===== src/rtl/count_cmd_seq.sv =====
// Command sequencer: queues (select, length) commands in a small FIFO and
// replays each one as a run of enable cycles to a downstream counter.
module count_cmd_seq #(
  parameter int DEPTH = 4
) (
  input  logic                     Clk,
  input  logic                     Reset,
  input  logic                     In_Valid,
  output logic                     In_Ready,
  input  logic                     In_Slt,
  input  logic [7:0]               In_Len,
  input  logic                     Hold,
  output logic                     Out_En,
  output logic                     Out_Slt,
  output logic                     Done,
  output logic [$clog2(DEPTH):0]   Fifo_Cnt,
  output logic [15:0]              Issued_Cnt
);

  localparam int AW = $clog2(DEPTH);
  localparam logic [AW:0]   CNT_FULL = DEPTH[AW:0];
  localparam logic [AW:0]   CNT_ONE  = 1;
  localparam logic [AW-1:0] PTR_ONE  = 1;

  typedef enum logic {IDLE, RUN} state_t;

  // Queue entries are {select, length}.
  logic [8:0]    mem [DEPTH];
  logic [AW-1:0] wr_ptr_reg = '0;
  logic [AW-1:0] rd_ptr_reg = '0;
  logic [AW:0]   count_reg  = '0;

  state_t        state_reg   = IDLE;
  logic [8:0]    rem_reg     = '0;
  logic          cur_slt_reg = 1'b0;
  logic          done_reg    = 1'b0;
  logic [15:0]   issued_reg  = '0;

  logic       push;
  logic       pop;
  logic       finishing;
  logic [8:0] head;
  logic [8:0] head_len;

  assign In_Ready   = (count_reg < CNT_FULL);
  assign push       = In_Valid && In_Ready;
  assign head       = mem[rd_ptr_reg];
  assign head_len   = (head[7:0] == 8'd0) ? 9'd256 : {1'b0, head[7:0]};
  assign finishing  = (state_reg == RUN) && !Hold && (rem_reg == 9'd1);
  // The next command is taken either from idle or back-to-back on the last
  // enable cycle of the current one, so Out_En has no gap between commands.
  assign pop        = (count_reg != '0) && ((state_reg == IDLE) || finishing);

  assign Out_En     = (state_reg == RUN) && !Hold;
  assign Out_Slt    = (state_reg == RUN) && cur_slt_reg;
  assign Done       = done_reg;
  assign Fifo_Cnt   = count_reg;
  assign Issued_Cnt = issued_reg;

  always_ff @(posedge Clk) begin
    if (push) begin
      mem[wr_ptr_reg] <= {In_Slt, In_Len};
    end
  end

  always_ff @(posedge Clk) begin
    if (Reset) begin
      wr_ptr_reg  <= '0;
      rd_ptr_reg  <= '0;
      count_reg   <= '0;
      state_reg   <= IDLE;
      rem_reg     <= '0;
      cur_slt_reg <= 1'b0;
      done_reg    <= 1'b0;
      issued_reg  <= '0;
    end else begin
      if (push) begin
        wr_ptr_reg <= wr_ptr_reg + PTR_ONE;
      end
      if (pop) begin
        rd_ptr_reg <= rd_ptr_reg + PTR_ONE;
      end
      case ({push, pop})
        2'b10:   count_reg <= count_reg + CNT_ONE;
        2'b01:   count_reg <= count_reg - CNT_ONE;
        default: count_reg <= count_reg;
      endcase

      if (Out_En) begin
        issued_reg <= issued_reg + 16'd1;
      end
      done_reg <= finishing;

      case (state_reg)
        IDLE: begin
          if (pop) begin
            state_reg   <= RUN;
            rem_reg     <= head_len;
            cur_slt_reg <= head[8];
          end
        end
        RUN: begin
          if (!Hold) begin
            if (rem_reg == 9'd1) begin
              if (pop) begin
                rem_reg     <= head_len;
                cur_slt_reg <= head[8];
              end else begin
                state_reg   <= IDLE;
                rem_reg     <= '0;
                cur_slt_reg <= 1'b0;
              end
            end else begin
              rem_reg <= rem_reg - 9'd1;
            end
          end
        end
        default: state_reg <= IDLE;
      endcase
    end
  end

endmodule


===== config.mk =====
export PLATFORM = asap7
export DESIGN_NAME = count_cmd_seq
export DESIGN_NICKNAME = d
export VERILOG_FILES = /design/src/rtl/count_cmd_seq.sv
export SDC_FILE = /design/constraint.sdc
export NUM_CORES = 1
export LEC_CHECK = 0
export BUFFER_PORTS_ARGS = -buffer_cell BUFx4_ASAP7_75t_R
export CAP_MARGIN = 20
export CORE_MARGIN = 1.5
export CORE_UTILIZATION = 37
export CORNER = TC
export CTS_BUF_LIST = BUFx8_ASAP7_75t_R
export DETAILED_ROUTE_END_ITERATION = 8
export SLEW_MARGIN = 40
export SYNTH_ARGS = -nofsm -noshare
export SYNTH_HDL_FRONTEND = slang
export SYNTH_SLANG_ARGS = --single-unit

===== constraint.sdc =====
# times in ps, capacitances in fF
create_clock -name Clk -period 335 [get_ports Clk]
set_clock_uncertainty 5 [all_clocks]
set_input_delay 33.5 -clock Clk [delete_from_list [all_inputs] [get_ports Clk]]
set_output_delay 33.5 -clock Clk [all_outputs]
set_load 5 [all_outputs]

===== asap7_excerpts/config.mk =====
# Excerpt of asap7/config.mk
# The design's config.mk overrides what is set with ?=.
export DONT_USE_CELLS          = *x1p*_ASAP7* *xp*_ASAP7*
export DONT_USE_CELLS          += SDF* ICG*
export IO_PLACER_H             ?= M4
export IO_PLACER_V             ?= M5
export MIN_ROUTING_LAYER       ?= M2
export MIN_CLK_ROUTING_LAYER   ?= M4
export MAX_ROUTING_LAYER       ?= M7

===== asap7_excerpts/tech.lef =====
# Excerpt of asap7/lef/asap7_tech_1x_201209.lef
LAYER M1
  TYPE ROUTING ;
  DIRECTION VERTICAL ;
  PITCH 0.036 ;
  WIDTH 0.018 ;
END M1
LAYER M2
  TYPE ROUTING ;
  DIRECTION HORIZONTAL ;
  WIDTH 0.018 ;
  PITCH 0.045 0.036 ;
END M2
LAYER M3
  TYPE ROUTING ;
  DIRECTION VERTICAL ;
  PITCH 0.036 ;
  WIDTH 0.018 ;
END M3
LAYER M4
  TYPE ROUTING ;
  DIRECTION HORIZONTAL ;
  PITCH 0.048 ;
  WIDTH 0.024 ;
END M4
LAYER M5
  TYPE ROUTING ;
  DIRECTION VERTICAL ;
  PITCH 0.048 ;
  WIDTH 0.024 ;
END M5
LAYER M6
  TYPE ROUTING ;
  DIRECTION HORIZONTAL ;
  PITCH 0.064 ;
  WIDTH 0.032 ;
END M6
LAYER M7
  TYPE ROUTING ;
  DIRECTION VERTICAL ;
  PITCH 0.064 ;
  WIDTH 0.032 ;
  TYPE ROUTING ;
  DIRECTION VERTICAL ;
END M7
# Excerpt of asap7/lef/asap7sc7p5t_28_R_1x_220121a.lef
SITE asap7sc7p5t
  CLASS CORE ;
  SIZE 0.054 BY 0.270 ;
END asap7sc7p5t

===== asap7_excerpts/setRC.tcl =====
# Excerpt of asap7/setRC.tcl
# kohm/um and fF/um, for estimates until the routed wires are extracted.
set_layer_rc -layer M2 -resistance 4.62311E-02 -capacitance 1.84542E-01
set_layer_rc -layer M3 -resistance 3.63251E-02 -capacitance 1.53955E-01
set_layer_rc -layer M4 -resistance 2.03083E-02 -capacitance 1.89434E-01
set_layer_rc -layer M5 -resistance 1.93005E-02 -capacitance 1.71593E-01
set_layer_rc -layer M6 -resistance 1.18619E-02 -capacitance 1.76146E-01
set_layer_rc -layer M7 -resistance 1.25311E-02 -capacitance 1.47030E-01
set_wire_rc -signal -resistance 3.23151E-02 -capacitance 1.73323E-01
set_wire_rc -clock -resistance 5.13971E-02 -capacitance 1.44549E-01

===== asap7_excerpts/cells.lib =====
/* Parts of the Liberty data used for synthesis and timing (excerpt, values as in the source). It
   holds, for a selection of cell families, the type with the most instances after synthesis of the
   first run. Some cells of the worst setup path after synthesis of the first run are included.
   Delay tables are given for some arcs of that path, cut to the rows and columns near its slews and
   loads. The other tables are samples, cut to their first index points. All files have the units
   and conditions of the first. Everything else is left out. */
/* asap7/lib/NLDM/asap7sc7p5t_AO_RVT_TT_nldm_211120.lib.gz */
library (asap7sc7p5t_AO_RVT_TT_nldm_211120) {
  delay_model : table_lookup;
  capacitive_load_unit (1,ff);
  leakage_power_unit : "1pW";
  time_unit : "1ps";
  voltage_unit : "1V";
  nom_temperature : 25;
  nom_voltage : 0.7;
  operating_conditions (PVT_0P7V_25C) {
    process : 1;
    temperature : 25;
    voltage : 0.7;
  }
  cell (AO21x1_ASAP7_75t_R) {
    area : 0.08748;
    leakage_power () {
      value : 121.333;
    }
    pin (Y) {
      direction : output;
      function : "(A1 * A2) + (B)";
    }
    pin (A1) {
      direction : input;
      capacitance : 0.556025;
    }
    pin (A2) {
      direction : input;
      capacitance : 0.57002;
    }
    pin (B) {
      direction : input;
      capacitance : 0.570737;
    }
  }
}
/* asap7/lib/NLDM/asap7sc7p5t_INVBUF_RVT_TT_nldm_220122.lib.gz */
library (asap7sc7p5t_INVBUF_RVT_TT_nldm_211120) {
  lu_table_template (delay_template_7x7_x1) {
    variable_1 : input_net_transition;
    variable_2 : total_output_net_capacitance;
  }
  cell (BUFx6f_ASAP7_75t_R) {
    area : 0.1458;
    pin (Y) {
      direction : output;
      function : "A";
      timing () {
        related_pin : "A";
        timing_sense : positive_unate;
        timing_type : combinational;
        cell_fall (delay_template_7x7_x1) {
          index_1 ("20, 40, 80");
          index_2 ("2.88, 5.76");
          values ( \
            "21.2604, 23.4789", \
            "27.2737, 29.6023", \
            "35.5785, 38.1133" \
          );
        }
      }
    }
    pin (A) {
      direction : input;
      capacitance : 1.20287;
    }
  }
  cell (INVx1_ASAP7_75t_R) {
    area : 0.04374;
    leakage_power () {
      value : 51.1588;
    }
    pin (Y) {
      direction : output;
      function : "!A";
    }
    pin (A) {
      direction : input;
      capacitance : 0.619928;
    }
  }
}
/* asap7/lib/NLDM/asap7sc7p5t_SEQ_RVT_TT_nldm_220123.lib */
library (asap7sc7p5t_SEQ_RVT_TT_nldm_220123) {
  lu_table_template (delay_template_7x7) {
    variable_1 : input_net_transition;
    variable_2 : total_output_net_capacitance;
  }
  power_lut_template (passive_power_template_7x1) {
    variable_1 : input_transition_time;
  }
  cell (DFFHQNx1_ASAP7_75t_R) {
    area : 0.2916;
    leakage_power () {
      value : 229.737;
    }
    pin (QN) {
      direction : output;
      function : "IQN";
      timing () {
        related_pin : "CLK";
        timing_sense : non_unate;
        timing_type : rising_edge;
        cell_fall (delay_template_7x7) {
          index_1 ("5, 10, 20");
          index_2 ("0.72, 1.44");
          values ( \
            "45.3965, 50.6291", \
            "47.1353, 52.3665", \
            "50.4067, 55.6394" \
          );
        }
      }
    }
    pin (CLK) {
      direction : input;
      capacitance : 0.474736;
      internal_power () {
        when : "(!D * !QN)";
        fall_power (passive_power_template_7x1) {
          index_1 ("5, 10, 20");
          values ( \
            "0.573837, 0.570405, 0.564506" \
          );
        }
      }
    }
    pin (D) {
      direction : input;
      capacitance : 0.558822;
    }
    ff (IQN,IQNN) {
      clocked_on : "CLK";
      next_state : "!D";
    }
  }
}
/* asap7/lib/NLDM/asap7sc7p5t_SIMPLE_RVT_TT_nldm_211120.lib.gz */
library (asap7sc7p5t_SIMPLE_RVT_TT_nldm_211120) {
  lu_table_template (delay_template_7x7_x1) {
    variable_1 : input_net_transition;
    variable_2 : total_output_net_capacitance;
  }
  cell (AND3x2_ASAP7_75t_R) {
    area : 0.10206;
    pin (Y) {
      direction : output;
      function : "(A * B * C)";
      timing () {
        related_pin : "C";
        timing_sense : positive_unate;
        timing_type : combinational;
        cell_rise (delay_template_7x7_x1) {
          index_1 ("5, 10, 20, 40");
          index_2 ("1.44, 2.88");
          values ( \
            "28.4728, 32.6831", \
            "29.4697, 33.7003", \
            "31.2282, 35.4503", \
            "34.4081, 38.6783" \
          );
        }
      }
    }
    pin (A) {
      direction : input;
      capacitance : 0.590458;
    }
    pin (B) {
      direction : input;
      capacitance : 0.550805;
    }
    pin (C) {
      direction : input;
      capacitance : 0.584114;
    }
  }
  cell (NAND2x1_ASAP7_75t_R) {
    area : 0.08748;
    pin (Y) {
      direction : output;
      function : "(!A) + (!B)";
      timing () {
        related_pin : "B";
        timing_sense : negative_unate;
        timing_type : combinational;
        cell_rise (delay_template_7x7_x1) {
          index_1 ("10, 20, 40");
          index_2 ("0.72, 1.44");
          values ( \
            "10.162, 13.1686", \
            "13.3084, 16.7799", \
            "17.7759, 22.5123" \
          );
        }
      }
    }
    pin (A) {
      direction : input;
      capacitance : 0.990183;
    }
    pin (B) {
      direction : input;
      capacitance : 0.990331;
    }
  }
  cell (NOR2x1_ASAP7_75t_R) {
    area : 0.08748;
    leakage_power () {
      value : 82.0628;
    }
    pin (Y) {
      direction : output;
      function : "(!A * !B)";
    }
    pin (A) {
      direction : input;
      capacitance : 1.00136;
    }
    pin (B) {
      direction : input;
      capacitance : 1.01718;
    }
  }
  cell (OR5x1_ASAP7_75t_R) {
    area : 0.11664;
    pin (Y) {
      direction : output;
      function : "(A) + (B) + (C) + (D) + (E)";
      timing () {
        related_pin : "E";
        timing_sense : positive_unate;
        timing_type : combinational;
        cell_fall (delay_template_7x7_x1) {
          index_1 ("10, 20");
          index_2 ("1.44, 2.88, 5.76");
          values ( \
            "51.051, 58.3369, 70.1981", \
            "52.9409, 60.2208, 72.0801" \
          );
        }
      }
    }
    pin (A) {
      direction : input;
      capacitance : 0.516661;
    }
    pin (B) {
      direction : input;
      capacitance : 0.469667;
    }
    pin (C) {
      direction : input;
      capacitance : 0.468006;
    }
    pin (D) {
      direction : input;
      capacitance : 0.468636;
    }
    pin (E) {
      direction : input;
      capacitance : 0.505944;
    }
  }
}

[Use of the excerpt's cells after synthesis of the first run]
Instances and area
  DFFHQNx1: number 73, area of all instances 21.287 um2
  AO21x1: number 54, area of all instances 4.724 um2
  INVx1: number 52, area of all instances 2.274 um2
  NOR2x1: number 45, area of all instances 3.937 um2
  NAND2x1: number 26, area of all instances 2.274 um2
  OR5x1: number 2, area of all instances 0.233 um2
  BUFx6f: number 1, area of all instances 0.146 um2
  AND3x2: number 1, area of all instances 0.102 um2
  types not in the excerpt (24): number 161, area of all instances 17.117 um2
  all cells: number 415, area of all instances 52.094 um2

[Worst setup path after synthesis of the first run, arc by arc]
No wires, ideal clock.
Start of the path
  path type: register to register
  launch clock arrival: 0.0 ps
Arc by arc
  DFFHQNx1: pins CLK to QN, transitions rise to fall, input transition 0.0 ps, output load 1.20 fF, arc delay 47.2 ps
  BUFx6f: pins A to Y, transitions fall to fall, input transition 22.9 ps, output load 5.47 fF, arc delay 24.1 ps
  OR5x1: pins A to Y, transitions fall to fall, input transition 11.2 ps, output load 3.43 fF, arc delay 51.9 ps
  OR4x1: pins C to Y, transitions fall to fall, input transition 35.1 ps, output load 0.63 fF, arc delay 41.4 ps
  BUFx3: pins A to Y, transitions fall to fall, input transition 13.6 ps, output load 5.06 fF, arc delay 24.7 ps
  OR5x1: pins E to Y, transitions fall to fall, input transition 16.0 ps, output load 1.53 fF, arc delay 52.6 ps
  NAND2x1: pins B to Y, transitions fall to rise, input transition 22.4 ps, output load 0.58 fF, arc delay 13.2 ps
  AND3x2: pins C to Y, transitions rise to rise, input transition 17.3 ps, output load 0.56 fF, arc delay 28.2 ps
At the end point
  arrival time: 283.4 ps
  data required time: 309.8 ps
  slack: 26.5 ps

==> impl_metrics.ini, run 1 <==
[global_routing]
gr-total-overflow = 0
m4_usage_pct = 2.04
grt_use_m3_pct = 9.54
grt_pass1_vias = 3194
grt_use_m2_pct = 12.7
top_usage_layer = M2
grt_pass1_wl_mm = 1.54
grt_start_max_net_pins = 37
grt_usage_pct = 5.32

[worst_setup_path]
worstPathCellList = OR5x1 > OR4x1 > OR5x1 > NAND2x1 > AND3x2
worstReg2RegStart = Issued_Cnt[1]
end_kind = flop
worst_r2r_path_depth = 5
required_ps = 372
cp_common_cell = OR5x1
reg2reg_to = Issued_Cnt[13]
crit_type = flop to flop
reg2reg_slack_ps = 39
cp-start-kind = flop
cp_max_fo = 8
critPathSlowestCell = DFFHQNx1
crit_arrival_ps = 333
critPathMaxStageDelay_ps = 62

[yosys]
synth.distinct_cells = 32
ys_ff_latch = 73
yosysWarnings = 1
synth_most_common_cell = DFFHQNx1
yosys-top-cells-area = DFFHQNx1 41%, AO21x1 9.1%, NOR2x1 7.6%
synth.top_cell.area_share_pct = 40.9
ys_top_cells_by_count = 73 x DFFHQNx1, 54 x AO21x1, 52 x INVx1
syn_avg_cell_area_sq_um = 0.126
yosysTopAreaCell = DFFHQNx1
synth_nets = 428
async_flop_share_pct = 0
syn-cell-area_sq_um = 52.1
ys.flop_type = DFFHQNx1
seq_area_frac_synth_pct = 40.9
synth_cells = 415

[routing]
route.detailed.drc = 0
dr.pass1.iters = 4
wl_per_cell_microns = 1.70
initialDrtViolationCount = 70
vias = 3500
finalWirelength_microns = 922
ant_nets = 0
vias_per_cell = 6.47

[min_path]
min_to = mem[1][7]
hold_path.class = input port to flop
hold_depth = 2
hp-start = In_Len[7]

[sta]
rsz0062_at_grt = no
setup_tns_ps = 0
tightest_slew_ps = 105
setup_viol = 0
fin_crit_sh_pct = 88.3
post-route-min-period_ps = 296
fmax_mhz = 3380
final_hold_viol_count = 0
max_slew_margin_pct = 67.2
slew_violations = 0
fin_ws_ps = 39.3

[clock_tree]
clk_latency_ps = 54
clock_path_buffers = 2
cts_resized = 0
ctsHoldBuffers = 0
cts-htree-levels = 3
cts_tree = done
cts_buffers = 9
cts_root_buf = BUFx8
cts_setup_buffers = 0
clock_sinks = 73
clk_pin_slew_ps = 16

[pwr]
p_clk_share_pct = 18.8
p_leak_nw = 52.2
p_int_w = 0.000785
power_frac_comb_pct = 41.9
powerDensity_nw_per_um2 = 19800
power.share.sequential_pct = 39.3
ir_worst_vdd_v = 0.00517
p_sw_w = 0.000402
switching_share_pct = 33.9

[floorplanning]
io_pins = 36
rows = 43
initial_utilization_pct = 37.9
die_area_sq_um = 221
dieHeight_microns = 14.9
die_w_microns = 14.9
core_area_sq_um = 137

[cells_and_area]
largest_reg_flops = 36
nets = 463
fill_cells = 698
drive_gt1_share_pct = 26.6
antenna_cells = 0
areaGrowthSynthToFinish_pct = 15.2

[run_status]
status = complete, no violations

[placed_design]
pre_cts_slack_ps = 31.5
hpwlAfterDp_microns = 664
portBuffers = 35
routabilityCongestion = 0.532

[run]
maxCapViolCount = 0
[metal layers]
layer / vias to the layer above / part of all wire, % / wire length, microns
M7: - / 0 / 0
M6: 0 / 0 / 0
M5: 0 / 2.8 / 26
M4: 27 / 6.5 / 60
M3: 131 / 45 / 411
M2: 1872 / 46 / 423
M1: 1470 / - / -
[cells in the final DEF, fill, tap and decap left out, drive strengths merged]
cell type,n
DFFHQN,73
BUF,59
INV,56
AO21,54
NOR2,45
NAND2,26
AND3,23
OA211,18
AND2,15
OR3,12
OR4,11
AOI21,10
XNOR2,10
AND4,8
OA21,6
OAI21,5
OA22,4
OR2,3
OR5,2
AND5,2
NAND3,2
AOI211,2
XOR2,2
AO221,2
AO32,2
AOI221,1
NOR3,1
AO31,1
[stage by stage]
step / utilization (%) / instance area (sq um) / cells / hold WS (ps) / total power [W]
floorplan: - / 52.1 / 415 / 36.7 / 0.000909
global placement: 41.9 / 57.6 / 525 / 61.4 / 0.000970
detailed placement: 41.9 / 57.6 / 525 / 61.2 / 0.000973
CTS: 43.7 / 60.0 / 541 / 3.97 / 0.00119
global route: 43.7 / 60.0 / 541 / 2.13 / 0.00123
finish: 43.7 / 60.0 / 541 / 5.45 / 0.00119
[cells by family (layout without fill, tap and decap cells)]
kind of cell,Yosys count,in the layout,share of synthesized area (%)
XOR/XNOR,12,12,3.72
flip-flops,73,73,40.9
buffers and inverters,75,115,7.75
AO/OA/AOI/OAI,105,105,21.3
AND/OR/NAND/NOR,150,150,26.4
[critical path, delay by kind of cell (launching register included)]
kind	cells	cell delay, ps
AND/OR/NAND/NOR	5	217
flip-flops	1	62
[area by class of cell]
type,instances,area [sq um],area share (%)
Tap cell,86,2.51,4.18
Clock buffer,12,2.10,3.50
Timing Repair Buffer,47,4.74,7.90
Multi-Input combinational cell,267,26.8,44.6
Sequential cell,73,21.3,35.5
Inverter,52,2.27,3.79
Clock inverter,4,0.321,0.535
[worst max-delay path by stage]
stage / from / endpoint
6_report: Issued_Cnt[1] / Issued_Cnt[13]
5_1_grt: Issued_Cnt[1] / Issued_Cnt[13]
4_1_cts: Issued_Cnt[1] / Issued_Cnt[13]
3_5_place_dp: Hold / Issued_Cnt[13]
3_3_place_gp: Hold / Issued_Cnt[13]
2_1_floorplan: state_reg / Issued_Cnt[13]
[power groups by stage]
stage | registers (W) | clock network [W] | logic, W
floorplan | 0.000470 | 0 | 0.000439
global placement | 0.000475 | 0 | 0.000494
detailed placement | 0.000476 | 0 | 0.000498
CTS | 0.000467 | 0.000228 | 0.000500
global route | 0.000472 | 0.000237 | 0.000526
finish | 0.000467 | 0.000223 | 0.000497
(Power assumes the default switching activity.)
==> run 2: changes to the inputs <==
--- a/config.mk
+++ b/config.mk
@@ -11,6 +11,7 @@
 export CORE_UTILIZATION = 37
 export CORNER = TC
 export CTS_BUF_LIST = BUFx8_ASAP7_75t_R
+export CTS_CLUSTER_SIZE = 8
 export DETAILED_ROUTE_END_ITERATION = 8
 export SLEW_MARGIN = 40
 export SYNTH_ARGS = -nofsm -noshare
==> constraint.sdc (replaced) <==
# times in ps, capacitances in fF
create_clock -name Clk -period 270 [get_ports Clk]
set_clock_uncertainty 5 [all_clocks]
set_input_delay 27 -clock Clk [delete_from_list [all_inputs] [get_ports Clk]]
set_output_delay 27 -clock Clk [all_outputs]
set_load 5 [all_outputs]
==> run 2 against run 1 <==
- the run now ends with setup timing unresolved
- flip-flop and latch count did not move
- cell area rose by 6.7%
- wire length rose by 4.3%
- global-route usage rose by 0.17 points
- cell count rose by 8.3%
- via count rose by 5.3%
- critical path depth rose by 1
- clock-buffer cell count fell by 2
- clock power rose by 14%
- maximum frequency rose by 8.7%
- register-to-register slack got worse by 41 ps
- critical endpoint is now Issued_Cnt[11]
==> impl_metrics.ini, run 2 (same netlist as run 1, synthesis figures left out) <==
[cells_and_area]
areaGrowthSynthToFinish_pct = 22.8
largest_reg_flops = 36
drive_gt1_share_pct = 33.8
finalNonFillerCells = 586
nets = 508
final_common_cell = DFFHQNx1
fill_cells = 729
final_util_pct = 46.6
final_cell_mix = 72 x DFFHQNx1, 54 x INVx1, 53 x AO21x1, 45 x NOR2x1, 41 x BUFx3
antenna_cells = 0

[routing]
wl_per_cell_microns = 1.64
finalWirelength_microns = 962
ant_nets = 0
wl_m2_microns = 430
vias = 3686
m3WireLength_microns = 442
vias_per_cell = 6.29
route.detailed.drc = 0
dr.pass1.iters = 4
initialDrtViolationCount = 137
route.m4.wl_microns = 65

[placed_design]
routabilityCongestion = 0.531
portBuffers = 35
hpwlAfterDp_microns = 706
dp_cells = 555
pre_cts_slack_ps = -9.38

[worst_setup_path]
endpoint = Issued_Cnt[11]
crit_type = flop to flop
end_kind = flop
cp_max_fo = 5
required_ps = 309
worst_r2r_path_depth = 6
worstReg2RegStart = Issued_Cnt[2]
reg2reg_slack_ps = -2
cp-start-kind = flop
reg2reg_to = Issued_Cnt[11]
crit_arrival_ps = 311
cp-startpoint = Issued_Cnt[2]

[clock_tree]
clk_latency_ps = 55
cts_buffers = 9
clk_pin_slew_ps = 16
cts_root_buf = BUFx8
cts-htree-levels = 3
clock_path_buffers = 2
cts_tree = done
clock_sinks = 73

[sta]
tightest_slew_ps = 109
fmax_mhz = 3680
setup_tns_ps = -2.06
rsz0062_at_grt = yes
slew_violations = 0
setup_viol = 1
max_slew_margin_pct = 66.0
fin_crit_sh_pct = 101
post-route-min-period_ps = 272
holdWs_ps = 14.4
final_hold_viol_count = 0
fin_ws_ps = -2.06

[pwr]
ir_worst_vdd_v = 0.00653
p_leak_nw = 59.1
powerDensity_nw_per_um2 = 23900

[floorplanning]
rows = 43
die_w_microns = 14.9
dieHeight_microns = 14.9
die_area_sq_um = 221
core_area_sq_um = 137
io_pins = 36
initial_utilization_pct = 37.9

[global_routing]
grt_pass1_wl_mm = 1.58
grt_pass1_vias = 3424
grt_usage_pct = 5.50
gr-total-overflow = 0
grt_start_max_net_pins = 21

[min_path]
hp-start = Reset
hold_path.class = input port to flop

[run_status]
violations = setup timing
status = complete, but fails checks

[run]
maxCapViolCount = 0
[run 2: cell count changes in the layout (fill, tap and decap cells not counted), moves of 2 or more]
cell	change
BUFx6f	+4
BUFx8	-2
BUFx3	+31
BUFx2	+10
[run 2: power by group]
| part | internal, W | leakage, nW | switching, W | total, W |
|---|---|---|---|---|
| Clock | 0.000133 | 2.82 | 0.000121 | 0.000254 |
| Sequential | 0.000499 | 16.5 | 0.0000712 | 0.000570 |
| Combinational | 0.000380 | 39.7 | 0.000328 | 0.000708 |
| Total | 0.00101 | 59.1 | 0.000520 | 0.00153 |
[run 2: critical path, stage by stage, from the launching register on]
cell      delay, ps
DFFHQNx1         53
OR5x1            55
OR4x1            52
BUFx3            26
OR3x1            32
NAND2x1          13
AND3x1           25
[run 2: worst min-delay path by stage]
stage,slack [ps],cells after the start,end
floorplan,30,1,mem[0][8]
global placement,52,2,Fifo_Cnt[2]
detailed placement,52,2,Fifo_Cnt[2]
CTS,12,3,Fifo_Cnt[2]
global route,13,3,mem[2][0]
finish,14,3,Fifo_Cnt[2]
[run 2: what timing repair did]
action	4_1_cts	5_1_grt
hold endpoints to repair	38	0
endpoints found under the setup margin	3	14
pin swaps	5	3
hold buffers	10	0
resized for setup	0	3
setup buffers	1	4
[run 2: cell type report]
cell class	count	area, sq um	area share (%)
Inverter	52	2.27	3.55
Clock buffer	10	1.75	2.73
Multi-Input combinational cell	267	27.0	42.2
Clock inverter	6	0.423	0.661
Sequential cell	73	21.3	33.3
Tap cell	86	2.51	3.92
Timing Repair Buffer	92	8.76	13.7
[run 2: layer usage]
layer  vias up  part of all wire, %  GRT usage [%]
M5           0                  2.5           1.86
M2        1951                   45           12.6
M4          27                  6.8           2.09
M6           0                    0              0
M3         149                   46           10.3
M7           -                    0              0
M1        1559                    -              -
[run 2: stage by stage]
step / power, W / area (sq um)
5_1_grt: 0.00159 / 64.0
6_report: 0.00153 / 64.0
3_3_place_gp: 0.00126 / 60.4
2_1_floorplan: 0.00113 / 52.3
4_1_cts: 0.00152 / 63.4
3_5_place_dp: 0.00127 / 60.4
==> run 3: changes to the inputs <==
--- a/config.mk
+++ b/config.mk
@@ -13,6 +13,8 @@
 export CTS_BUF_LIST = BUFx8_ASAP7_75t_R
 export CTS_CLUSTER_SIZE = 8
 export DETAILED_ROUTE_END_ITERATION = 8
+export PLACE_DENSITY = 0.63
+export REMOVE_ABC_BUFFERS = 1
 export SLEW_MARGIN = 40
 export SYNTH_ARGS = -nofsm -noshare
 export SYNTH_HDL_FRONTEND = slang
==> run 3 against run 2 <==
- the run still ends with setup timing unresolved
- via count fell by 1.5%
- cell count fell by 1.0%
- flip-flop and latch count did not move
- sequential power barely moved
- maximum frequency rose by 0.41%
- power fell by 2.1%
- utilization fell by 0.50 points
- die area did not move
- sequential share of layout area rose by 0.34 points
- first-iteration DRC count fell by 19%
- critical path type unchanged
- largest cell class unchanged
==> impl_metrics.ini, run 3 (same netlist as run 1, synthesis figures left out) <==
[worst_setup_path]
cp-start-kind = flop
crit_type = flop to flop
cp_max_fo = 5
required_ps = 306
end_kind = flop
crit_arrival_ps = 307
reg2reg_slack_ps = -0.9

[pwr]
powerDensity_nw_per_um2 = 23700
ir_worst_vdd_v = 0.00658
p_leak_nw = 58.0

[clock_tree]
cts_root_buf = BUFx8
clock_path_buffers = 2
clk_pin_slew_ps = 17
cts-htree-levels = 3
cts_tree = done
clock_sinks = 73
clk_latency_ps = 55
cts_buffers = 9

[routing]
vias_per_cell = 6.26
vias = 3631
dr.pass1.iters = 3
highest_layer = M5
route.detailed.drc = 0
finalWirelength_microns = 937
wl_per_cell_microns = 1.62
wl_m2_microns = 418
initialDrtViolationCount = 111
route.m4.wl_microns = 66
ant_nets = 0
m3WireLength_microns = 438

[cells_and_area]
design_area_sq_um = 63.3
finalNonFillerCells = 580
largest_reg_flops = 36
nets = 502
drive_gt1_share_pct = 32.4
final_common_cell = DFFHQNx1
antenna_cells = 0
final_cell_mix = 73 x DFFHQNx1, 54 x INVx1, 53 x AO21x1, 45 x NOR2x1, 35 x BUFx4
areaGrowthSynthToFinish_pct = 21.5

[placed_design]
dp_cells = 547
pre_cts_slack_ps = -10.4
hpwlAfterDp_microns = 668
dpl_cell_area_sq_um = 59.7
routabilityCongestion = 0.535
portBuffers = 35

[floorplanning]
initial_utilization_pct = 37.9
die_area_sq_um = 221
core_area_sq_um = 137
io_pins = 36
die_w_microns = 14.9
dieHeight_microns = 14.9
rows = 43

[sta]
max_slew_margin_pct = 77.7
rsz0062_at_grt = yes
tightest_slew_ps = 71.5
final_hold_viol_count = 0
post-route-min-period_ps = 271
fmax_mhz = 3690
fin_ws_ps = -0.947
setup_tns_ps = -1.44
holdWs_ps = 14.3
setup_viol = 2
fin_crit_sh_pct = 100
slew_violations = 0

[global_routing]
grt_pass1_wl_mm = 1.58
gr-total-overflow = 0
grt_start_max_net_pins = 37
grt_usage_pct = 5.37
grt_pass1_vias = 3365

[run]
maxCapViolCount = 0

[run_status]
violations = setup timing
status = complete, but fails checks

[min_path]
hold_path.class = input port to flop
run 3: changes by cell type in the layout (fill, tap and decap cells not counted), sizes merged:
| cell | previous run | this run |
|---|---|---|
| AOI21 | 10 | 11 |
| BUF | 102 | 95 |
run 3: final timing paths:
path | end | cells past startpoint | from
worst min register to register | mem[2][1] | 2 | mem[2][1]
worst max-delay path | Issued_Cnt[11] | 6 | Issued_Cnt[2]
worst min-delay path | mem[0][8] | 3 | In_Slt
worst max register to register | Issued_Cnt[11] | 6 | Issued_Cnt[2]
run 3: worst max-delay path, stage by stage (launching register included):
cell and delay, ps:
DFFHQNx1 53, OR5x1 52, OR4x1 51, BUFx3 26, OR3x1 31, NAND2x1 13, AND3x1 26
run 3: timing repair:
| action | in CTS | in global routing |
|---|---|---|
| hold buffers | 10 | 0 |
| gates cloned | 1 | 0 |
| endpoints found under the hold margin | 36 | 0 |
| resized for setup | 1 | 4 |
| setup buffers | 3 | 3 |
| setup endpoints to repair | 3 | 8 |
| pin swaps | 5 | 6 |
run 3: where the power goes:
part           total, W  switching [W]  internal [W]  leakage, nW
Clock          0.000253       0.000119      0.000134         2.82
Combinational  0.000677       0.000318      0.000359         38.7
Sequential     0.000570      0.0000715      0.000499         16.5
Total           0.00150       0.000509      0.000991         58.0
run 3: cell type report:
class	count	area, sq um
tap	86	2.51
sequential	73	21.3
fill	701	74.0
inverter	52	2.27
clock inverter	6	0.423
timing repair buffer	85	8.15
clock buffer	10	1.75
multi-input combinational	268	26.9
run 3: stage by stage:
stage	power (W)	util (%)
finish	0.00150	46.1
global route	0.00156	46.1
CTS	0.00150	45.9
detailed placement	0.00124	43.5
global placement	0.00123	43.5
floorplan	0.00111	-
run 3: metal layers:
metal  up-vias  GRT usage (%)
M1        1549              -
M2        1924           12.9
M3         141           9.86
M4          17           2.39
M5           0           1.09
M6           0              0
M7           -              0
